**src/rtl/hazard_ctrl.sv**
```systemverilog
// ---------------------------------------------------------------------------
// hazard_ctrl -- pipeline hazard and stall controller for the five-stage CPU.
//
// Drives the enable, flush and bubble controls of PC, IF/ID, ID/EX and the
// EX/MEM-onward registers. It resolves load-use hazards, taken-branch flushes
// and multi-cycle data-memory waits. It traps on a memory timeout and keeps a
// saturating count of stall cycles.
//
// Handshake: data memory completes an access in the cycle where
// mem_req_mem=1 and mem_ready=1. While mem_req_mem=1 and mem_ready=0 the
// whole pipe is frozen. mem_ready is ignored when mem_req_mem=0.
//
// Ports:
//   clk, reset         clock; synchronous active-high reset
//   Rn_id, Rm_id       source registers of the instruction in ID
//   use_rm_id          the ID instruction reads Rm_id
//   MemtoReg_ex        the EX instruction is a load
//   RegWrite_ex        the EX instruction writes Rd_ex
//   Rd_ex              destination register of the EX instruction
//   br_taken_ex        a branch resolved taken in EX
//   mem_req_mem        the MEM instruction accesses data memory
//   mem_ready          data memory completes the access this cycle
//   pc_en, if_id_en    load enables for PC and IF/ID
//   if_id_flush        IF/ID loads a NOP
//   id_ex_bubble       ID/EX loads a NOP
//   ex_mem_en          load enable for EX/MEM, MEM/WB and the ID/EX hold
//   mem_timeout        sticky trap flag
//   stall_cnt          saturating count of cycles with pc_en=0
//   state_dbg          FSM state (0=RUN, 1=MEM_WAIT, 2=ERR)
// ---------------------------------------------------------------------------
module hazard_ctrl #(
    parameter int unsigned MAX_MEM_WAIT = 15
) (
    input  logic        clk,
    input  logic        reset,
    input  logic [4:0]  Rn_id,
    input  logic [4:0]  Rm_id,
    input  logic        use_rm_id,
    input  logic        MemtoReg_ex,
    input  logic        RegWrite_ex,
    input  logic [4:0]  Rd_ex,
    input  logic        br_taken_ex,
    input  logic        mem_req_mem,
    input  logic        mem_ready,
    output logic        pc_en,
    output logic        if_id_en,
    output logic        if_id_flush,
    output logic        id_ex_bubble,
    output logic        ex_mem_en,
    output logic        mem_timeout,
    output logic [31:0] stall_cnt,
    output logic [1:0]  state_dbg
);

    typedef enum logic [1:0] {
        RUN      = 2'd0,
        MEM_WAIT = 2'd1,
        ERR      = 2'd2
    } state_t;

    state_t      state_q, state_d;
    logic [7:0]  wait_q, wait_d;
    logic [31:0] stall_q;
    logic        freeze;
    logic        lu;

    assign freeze = mem_req_mem & ~mem_ready;

    // X31 reads as zero, so a load targeting it never creates a dependency.
    assign lu = MemtoReg_ex & RegWrite_ex & (Rd_ex != 5'd31) &
                ((Rd_ex == Rn_id) | (use_rm_id & (Rd_ex == Rm_id)));

    always_ff @(posedge clk) begin
        if (reset) begin
            state_q <= RUN;
            wait_q  <= 8'd0;
            stall_q <= 32'd0;
        end else begin
            state_q <= state_d;
            wait_q  <= wait_d;
            if (!pc_en && (stall_q != 32'hFFFF_FFFF)) begin
                stall_q <= stall_q + 32'd1;
            end
        end
    end

    always_comb begin
        state_d      = state_q;
        wait_d       = wait_q;
        pc_en        = 1'b1;
        if_id_en     = 1'b1;
        if_id_flush  = 1'b0;
        id_ex_bubble = 1'b0;
        ex_mem_en    = 1'b1;

        if (reset) begin
            pc_en        = 1'b0;
            if_id_en     = 1'b0;
            if_id_flush  = 1'b1;
            id_ex_bubble = 1'b1;
            ex_mem_en    = 1'b0;
        end else if (state_q == ERR) begin
            pc_en     = 1'b0;
            if_id_en  = 1'b0;
            ex_mem_en = 1'b0;
        end else if (freeze) begin
            pc_en     = 1'b0;
            if_id_en  = 1'b0;
            ex_mem_en = 1'b0;
            // Count this frozen cycle; a RUN entry is always the first one.
            wait_d  = (state_q == RUN) ? 8'd1 : wait_q + 8'd1;
            state_d = (wait_d == 8'(MAX_MEM_WAIT)) ? ERR : MEM_WAIT;
        end else begin
            // Release (or normal) cycle: ordinary hazard priorities apply.
            wait_d  = 8'd0;
            state_d = RUN;
            if (br_taken_ex) begin
                // The flush squashes IF/ID, so its enable is left at 1.
                if_id_flush  = 1'b1;
                id_ex_bubble = 1'b1;
            end else if (lu) begin
                pc_en        = 1'b0;
                if_id_en     = 1'b0;
                id_ex_bubble = 1'b1;
            end
        end
    end

    assign mem_timeout = (state_q == ERR) & ~reset;
    assign stall_cnt   = stall_q;
    assign state_dbg   = state_q;

endmodule

```
**config.mk**
```make
export PLATFORM = asap7
export DESIGN_NAME = hazard_ctrl
export DESIGN_NICKNAME = d
export VERILOG_FILES = /design/src/rtl/hazard_ctrl.sv
export SDC_FILE = /design/constraint.sdc
export NUM_CORES = 1
export LEC_CHECK = 0
export BUFFER_PORTS_ARGS = -buffer_cell BUFx2_ASAP7_75t_R
export CORE_ASPECT_RATIO = 0.6
export CORE_MARGIN = 1.2
export CORE_UTILIZATION = 59
export CORNER = BC
export CTS_BUF_LIST = BUFx8_ASAP7_75t_R BUFx16f_ASAP7_75t_R
export DETAILED_ROUTE_END_ITERATION = 7
export GPL_ROUTABILITY_DRIVEN = 0
export PLACE_DENSITY = 0.95
export SLEW_MARGIN = 40
export SYNTH_ARGS = -nofsm -noshare
export SYNTH_HDL_FRONTEND = slang
export SYNTH_SLANG_ARGS = --single-unit
```
**constraint.sdc**
```tcl
# times in ps, capacitances in fF
create_clock -name clk -period 685 [get_ports clk]
set_input_delay 102.75 -clock clk [delete_from_list [all_inputs] [get_ports clk]]
set_output_delay 102.75 -clock clk [all_outputs]
set_load 2 [all_outputs]
```
==> results of run 1 <==
[sequential cells by signal, summed over array words and instances, names as in the netlist]
name       count
wait_q         8
state_dbg      2
stall_cnt     32
[worst max-delay path: cells and delay by family]
family                    cells  cell delay, ps
and+or+nand+nor               4              81
buffers and inverters         2              29
xor gates and xnor gates      1              21
AOI/OAI and AO/OA             1              14
[layer usage]
| metal | track usage | wire length, µm | part of all wire |
|---|---|---|---|
| M7 | 0 | 0 | 0 |
| M6 | 0 | 0 | 0 |
| M5 | 0.0245 | 28 | 0.039 |
| M4 | 0.0436 | 104 | 0.15 |
| M3 | 0.137 | 296 | 0.42 |
| M2 | 0.210 | 283 | 0.40 |
[worst paths after layout]
path	startpoint	to	slack (ps)	depth (start not counted)
worst max-delay path	Rd_ex[0]	id_ex_bubble	332	8
worst min-delay path	stall_cnt[31]	stall_cnt[31]	42	1
worst max register to register	stall_cnt[1]	stall_cnt[9]	390	6
worst min register to register	stall_cnt[31]	stall_cnt[31]	42	1
[through the flow]
stage / power (W) / cells / area (µm²) / utilization
after global routing: 0.000194 / 387 / 41.3 / 0.730
after global placement: 0.000121 / 379 / 40.2 / 0.710
after floorplan: 0.000116 / 291 / 35.7 / -
after detailed placement: 0.000122 / 379 / 40.2 / 0.710
final: 0.000189 / 387 / 41.3 / 0.730
after CTS: 0.000190 / 387 / 41.3 / 0.730
[where the power goes]
| group | internal [W] | total (W) | switching [W] |
|---|---|---|---|
| combinational | 0.0000107 | 0.0000221 | 0.0000114 |
| clock | 0.0000358 | 0.0000705 | 0.0000347 |
| sequential | 0.0000944 | 0.0000966 | 0.00000226 |
[cell families after synthesis]
| family | after synthesis |
|---|---|
| and+or+nand+nor | 97 |
| AOI/OAI and AO/OA | 81 |
| buffers and inverters | 61 |
| DFF | 42 |
| xor gates and xnor gates | 10 |
[placed cells by master, fill, tap and decap left out]
cell      Yosys  final
OA21x2        7      7
AND3x1        5      5
XNOR2x2      10     10
INVx1        44     44
INVx5         0      1
AO32x1        4      4
AO221x1       1      1
OR3x1        30     30
OAI21x1      31     31
OA211x2      12     12
NOR3x1        2      2
AND2x2        5      5
DFFHQNx1     42     42
NOR2x1        5      5
AO31x2        1      1
NAND2x1       8      8
AND5x1        1      1
AOI21x1      15     15
BUFx2        16     62
OR2x2         7      7
AND4x1        5      5
BUFx8         0      5
OR4x1        20     20
AOI221x1      1      1
INVx3         0      2
BUFx3         0      1
OR5x1         9      9
AO21x1        9      9
[layout make-up]
class / count / area [µm²]
well taps: 42 / 1.22
fillers: 300 / 15.3
flip-flops and latches: 42 / 12.2
clock inverters: 3 / 0.248
inverters: 44 / 1.92
multi-input cells: 188 / 20.2
repair buffers: 63 / 4.61
clock buffers: 5 / 0.875
==> metrics.yaml, run 1 <==
root_buffer: "BUFx8"
clk_latency_ps: 38
dieArea_um2: 105
worst_pin_slew_ps: 140
seq_area_frac_synth: 0.343
start_util: 0.630
cts_hold_buf: 0
worstHoldPathType: "register to register"
critPathMaxStageDelay_ps: 29
setup_slack_ps: 332
cp-end-kind: "output port"
synth_fa_ha_area_frac: 0
drtIter0Drc: 120
status: "completed"
clock_sinks: 42
synth_top_area_share: 0.343
final_hold_viol_count: 0
syn-num-nets: 314
path_cells: "BUFx2 > XNOR2x2 > AND5x1 > AO21x1 > AND4x1 > OR3x1 > AND3x1 > BUFx2"
fp.dieW_um: 12.4
post-synth-top-area-cell: "DFFHQNx1"
critPathMostFrequentCell: "BUFx2"
synth-seq-cells: 42
ys.flop_type: "DFFHQNx1"
crit_required_ps: 582
syn_avg_cell_area_um2: 0.123
viasPerCell: 7.44
area_growth_pct: 15.8
fin_setup_tns_ps: 0
rsz0062_at_grt: "false"
cp_max_fo: 3
drv_slew: 0
peakVddDrop_v: 0.00235
grt_max_degree: 56
wirelength_um: 712
powerDensity_mw_per_mm2: 4580
synth_top_cells_by_count: "INVx1, DFFHQNx1, OAI21x1"
cp-start-kind: "input port"
synth_cell_types: 25
ctsLongestPathBuffers: 2
yosys.area_share.simple: 0.260
hold_ws_ps: 41.7
async_flop_share: 0
synth_comb_area_leader: "compound AO/OA/AOI/OAI gates"
synth-xor-area-share: 0.0449
vias: 2881
cts.clk_slew.worst_paths_ps: 14
drc: 0
io_buffers: 62
postCtsSetupRepairBufs: 0
synth.area.top_cells: "DFFHQNx1, OAI21x1, OR3x1, OR4x1, INVx1"
setup.worst_path.class: "input port to output port"
grt_first_pass_wirelength_um: 1150
fp-row-count: 21
die_height_um: 8.43
fin_nets: 367
relSlewSlack: 0.563
track_usage: 0.0839
slowest_stage: "AND5x1"
drive_gt1_frac: 0.328
grt_pass1_vias: 2529
drt_first_pass_iters: 4
n_antenna_cell: 0
cts_htree_levels: 2
core-area_um2: 56.6
arrival_ps: 250
synth_compound_area_frac: 0.261
pin_count: 63
hpwl_um: 541
wl_per_cell_um: 1.84
netlist_instances: 291
skew_ps: 2.79
yosysMostFrequentCell: "INVx1"
grt-ovfl-total: 0
numCtsBuffers: 5
drtAntennaViolNets: 0
tritoncts: "done"
post-route-min-period_ps: 353
yosysWarnings: 1
dp_slack_ps: 320
period_share: 0.515
cts-resized-gates: 0
max_freq_mhz: 2840
maxCapViolCount: 0
setup_viol: 0
synth_area_um2: 35.7
power_leakage_nw: 26.0
Power figures use the tool's default switching activity.
==> run 2: changes to the inputs <==
Settings changed: ABC_AREA set to 1, CORE_UTILIZATION 59 to 52, PLACE_DENSITY 0.95 to 0.87.
Clock period 685 ps to 320 ps, I/O delays scaled along.
==> metrics.yaml, run 2 <==
status: "completed"
clock_sinks: 42  # unchanged
relSlewSlack: 0.693  # +0.131
slowest_stage: "DFFHQNx1"
power_leakage_nw: 33.4  # +29%
cts-resized-gates: 0  # unchanged
intPower_w: 0.000314  # +120%
max_freq_mhz: 3720
arrival_ps: 221  # -29 ps
tritoncts: "done"
maxCapViolCount: 0  # unchanged
synth_top_area_share: 0.253  # -0.0897
critPathMaxStageDelay_ps: 49  # +19 ps
netlist_instances: 385  # +32%
async_flop_share: 0  # unchanged
peakVddDrop_v: 0.00267  # +14%
core-area_um2: 90.1  # +59%
ctsLongestPathBuffers: 2  # unchanged
crit_required_ps: 272  # -310 ps
die_height_um: 9.87  # +17%
io_buffers: 62  # unchanged
drv_slew: 0  # unchanged
fp.dieW_um: 14.8  # +19%
syn-num-nets: 408  # +30%
seq_area_frac_synth: 0.253  # -0.0897
fill_cells: 448  # +49%
total_power_w: 0.000424  # +120%
instances_no_fill: 499  # +29%
setup.worst_path.class: "register to output port"
hpwl_um: 697  # +29%
dieArea_um2: 146  # +40%
grt-ovfl-total: 0  # unchanged
start_util: 0.536  # -0.0941
path_cells: "INVx3 > NOR2x2 > NOR2x2 > AND2x4 > INVx1 > AOI21x1 > BUFx6f > BUFx2"
cts_htree_levels: 2  # unchanged
power.share.switching: 0.259  # +0.00303
cp-start-kind: "register"
dp_cells: 491  # +30%
fp-row-count: 27  # +29%
fin_setup_tns_ps: 0  # unchanged
setup_viol: 0  # unchanged
vias: 3310  # +15%
grt_max_degree: 34  # -39%
drtAntennaViolNets: 0  # unchanged
ys.flop_type: "DFFHQNx1"
grt_first_pass_wirelength_um: 1450  # +26%
switchingPower_w: 0.000110  # +130%
cp_max_fo: 33  # +30
worstHoldPathType: "register to register"
yosysMostFrequentCell: "INVx1"
wl_per_cell_um: 1.76  # -4.6%
final_hold_viol_count: 0  # unchanged
synth_area_um2: 48.3  # +35%
track_usage: 0.0751  # -0.00884
numCtsBuffers: 5  # unchanged
final_common_cell: "BUFx2"
worst_pin_slew_ps: 98.2  # -41.8 ps
root_buffer: "BUFx8"
skew_ps: 1.93  # -0.855 ps
drt_first_pass_iters: 5  # +1
n_antenna_cell: 0  # unchanged
clk_latency_ps: 37  # about the same
cts.clk_slew.worst_paths_ps: 13  # -2 ps
viasPerCell: 6.63  # -11%
drtIter0Drc: 57  # -53%
largest_register_ffs: 32  # unchanged
post-synth-top-area-cell: "DFFHQNx1"
wirelength_um: 876  # +23%
synth.area.top_cells: "DFFHQNx1, AOI21x1, NOR2x1, NAND2x1, XOR2x2"
cts_hold_buf: 0  # unchanged
synth_top_cells_by_count: "INVx1, NOR2x1, NAND2x1"
clkPwrFrac: 0.370  # -0.003
seqPwrFrac: 0.483  # -0.028
rsz0062_at_grt: "false"
synth_cell_types: 32  # +28%
pin_count: 63  # unchanged
yosysWarnings: 1  # unchanged
cp-end-kind: "output port"
fin_nets: 467  # +27%
critPathMostFrequentCell: "NOR2x2"
drc: 0  # unchanged
period_share: 0.840
post-route-min-period_ps: 269
syn_avg_cell_area_um2: 0.126  # +2.3%
grt_pass1_vias: 3168  # +25%
synth-seq-cells: 42  # unchanged
p_comb_frac: 0.147  # +0.030
final_cell_mix: "BUFx2, INVx1, NOR2x1"
powerDensity_mw_per_mm2: 7930  # +73%
drive_gt1_frac: 0.339  # +0.0118
area_growth_pct: 10.7
postCtsSetupRepairBufs: 0  # unchanged
[run 2: logic make-up (layout without fill, tap and decap cells)]
group,count (synthesis),in the layout,synth area share
flops,42,42,0.253
compound gates,92,92,0.218
simple gates,146,146,0.316
buf+inv,75,135,0.113
xor+xnor,30,30,0.0996
[run 2: layer usage]
metal  wire length, µm  up-vias  global-route usage
M1                   -     1341                   -
M2                 375     1743               0.181
M3                 370      195               0.130
M4                 104       31              0.0352
M5                  25        0              0.0203
M6                   0        0                   0
M7                   0        -                   0
[run 2: worst max-delay path, delay by kind of cell (launching register included)]
family	cells	cell delay (ps)
AND/OR/NAND/NOR	3	38
AO/OA/AOI/OAI	1	16
buffers and inverters	4	75
flip-flops	1	49
[run 2: per-stage QoR]
stage | area [µm²] | utilization | hold WS (ps) | setup slack (ps)
6_report | 53.5 | 0.593 | 41.8 | 51.2
5_1_grt | 53.5 | 0.593 | 43.5 | 40.5
4_1_cts | 53.5 | 0.593 | 41.8 | 50.2
3_5_place_dp | 52.3 | 0.580 | 41.5 | 69.3
3_3_place_gp | 52.3 | 0.580 | 40.4 | 72.8
2_1_floorplan | 48.3 | - | 38.9 | 89.5
[run 2: area by class of cell]
class / count / area [µm²] / area share
Clock buffer: 6 / 1.05 / 0.0196
Clock inverter: 2 / 0.102 / 0.00191
Inverter: 61 / 2.92 / 0.0545
Multi-Input combinational cell: 268 / 30.6 / 0.572
Sequential cell: 42 / 12.2 / 0.229
Tap cell: 54 / 1.57 / 0.0295
Timing Repair Buffer: 66 / 4.99 / 0.0933
[run 2: worst paths after layout]
path	slack, ps	depth (start not counted)	from	endpoint
max	51	8	state_dbg[0]	pc_en
min	42	1	wait_q[7]	wait_q[7]
max reg2reg	62	9	stall_cnt[0]	stall_cnt[9]
min reg2reg	42	1	wait_q[7]	wait_q[7]
[run 2: power by group through the flow]
stage	registers [W]	clock network, W	logic (W)
6_report	0.000205	0.000157	0.0000625
5_1_grt	0.000205	0.000164	0.0000652
4_1_cts	0.000205	0.000158	0.0000630
3_5_place_dp	0.000211	0	0.0000628
3_3_place_gp	0.000211	0	0.0000623
2_1_floorplan	0.000211	0	0.0000573
==> run 3: changes to the inputs <==
Settings changed: CORE_UTILIZATION 52 to 58, PLACE_DENSITY 0.87 to 0.91.
Clock period 320 ps to 280 ps, I/O delays scaled along.
==> metrics.yaml, run 3 (synthesis gave the netlist of run 2 again) <==
cts.clk_slew.worst_paths_ps: 14  # about the same
seqPwrFrac: 0.479  # -0.004
period_share: 0.955
power_leakage_nw: 33.7  # +0.65%
crit_buf_inv: 4  # unchanged
cts_htree_levels: 2  # unchanged
grt_use_m2: 0.201  # +0.0196
switchingPower_w: 0.000128  # +17%
arrival_ps: 226  # +5 ps
clock_sinks: 42  # unchanged
powerDensity_mw_per_mm2: 9120  # +15%
drtIter0Drc: 56  # -1.8%
hold_ws_ps: 41.2  # -0.540 ps
cts_hold_buf: 0  # unchanged
final_common_cell: "BUFx2"
crit_required_ps: 238  # -34 ps
relSlewSlack: 0.699  # +0.00555
peakVddDrop_v: 0.00289  # +8.0%
cp-start-kind: "register"
cts-resized-gates: 0  # unchanged
skew_ps: 2.10  # +0.172 ps
critPathTopFamily: "buffers and inverters"
worst_pin_slew_ps: 96.4  # -1.78 ps
fin_nets: 469  # +0.43%
intPower_w: 0.000361  # +15%
root_buffer: "BUFx8"
drtAntennaViolNets: 0  # unchanged
grtUsagem4: 0.0465  # +0.0112
drive_gt1_frac: 0.342  # +0.00296
track_usage: 0.0877  # +0.0126
fin_setup_tns_ps: 0  # unchanged
setup.worst_path.class: "register to output port"
pin_count: 63  # unchanged
reg2reg_slack_ps: 33  # -29 ps
power.share.switching: 0.262  # +0.00385
use_m3: 0.158  # +0.0278
area_growth_pct: 10.9
cp-end-kind: "output port"
worstHoldPathType: "register to register"
clkPwrFrac: 0.371  # about the same
p_comb_frac: 0.151  # +0.004
top_usage_layer: "M2"
cp_max_fo: 33  # unchanged
tritoncts: "done"
hpwl_um: 717  # +2.9%
rsz0062_at_grt: "false"
clk_latency_ps: 37  # about the same
final_cell_mix: "BUFx2, INVx1, NOR2x1"
post-route-min-period_ps: 268
wl_per_cell_um: 1.82  # +3.7%
core-area_um2: 79.1  # -12%
viasPerCell: 6.68  # +0.74%
die_height_um: 9.47  # -4.0%
critPathMostFrequentCell: "NOR2x2"
wirelength_um: 905  # +3.3%
io_buffers: 62  # unchanged
drv_slew: 0  # unchanged
final_hold_viol_count: 0  # unchanged
start_util: 0.611  # +0.0749
setup_viol: 0  # unchanged
dieArea_um2: 134  # -8.3%
path_cells: "INVx3 > NOR2x2 > NOR2x2 > AND2x4 > INVx1 > AOI21x1 > BUFx6f > BUFx2"
fp.dieW_um: 14.2  # -4.5%
drc: 0  # unchanged
slowest_stage: "DFFHQNx1"
numCtsBuffers: 5  # unchanged
grt_first_pass_wirelength_um: 1500  # +3.3%
grt_pass1_vias: 3237  # +2.2%
postCtsSetupRepairBufs: 0  # unchanged
fp-row-count: 25  # -7.4%
status: "completed"
n_antenna_cell: 0  # unchanged
max_freq_mhz: 3740
maxCapViolCount: 0  # unchanged
ctsLongestPathBuffers: 2  # unchanged
critPathMaxStageDelay_ps: 49  # about the same
grt_max_degree: 34  # unchanged
vias: 3321  # +0.33%
largest_register_ffs: 32  # unchanged
grt-ovfl-total: 0  # unchanged
drt_first_pass_iters: 3  # -2
## run 3: cell count changes in the layout (fill, tap and decap cells not counted)
cell	change
BUFx3	+1
BUFx6f	+1
## run 3: power by group through the flow
stage                     Sequential (W)  Clock, W  Combinational (W)
after floorplan                 0.000241         0          0.0000655
after global placement          0.000241         0          0.0000727
after detailed placement        0.000241         0          0.0000738
after CTS                       0.000234  0.000181          0.0000739
after global routing            0.000234  0.000188          0.0000767
final                           0.000234  0.000181          0.0000736
## run 3: layout make-up
| type | instances | area (µm²) |
|---|---|---|
| tap | 50 | 1.46 |
| clock inverter | 2 | 0.102 |
| fill | 417 | 25.5 |
| inverter | 61 | 2.92 |
| multi-input combinational | 268 | 30.6 |
| sequential | 42 | 12.2 |
| timing repair buffer | 68 | 5.22 |
| clock buffer | 6 | 1.05 |
## run 3: worst paths after layout
kind | start | depth (start not counted) | end
worst max-delay path | state_dbg[0] | 8 | if_id_en
worst min-delay path | wait_q[7] | 1 | wait_q[7]
worst max register to register | stall_cnt[4] | 9 | stall_cnt[18]
worst min register to register | wait_q[7] | 1 | wait_q[7]
## run 3: through the flow
stage	worst slack, ps	area (µm²)	util	cells	power, W
floorplan	54.4	48.3	-	385	0.000306
global placement	41.8	52.4	0.663	489	0.000314
detailed placement	38.7	52.4	0.663	489	0.000315
CTS	13.9	53.6	0.677	497	0.000489
global route	3.93	53.6	0.677	497	0.000499
finish	12.5	53.6	0.677	497	0.000489
## run 3: layer usage
metal	routed length [µm]	share of wire
M3	395	0.44
M2	364	0.40
M7	0	0
M4	121	0.13
M6	0	0
M5	23	0.025
## run 3: worst reg2reg max path, stage by stage, from the launching register on
cell and delay (ps):
DFFHQNx1 55, NOR2x2 19, NAND3x2 26, NOR3x2 22, NAND3x2 19, NOR3x2 14, NOR2x2 28, BUFx6f 32
NAND2x1 12, AOI21x1 9
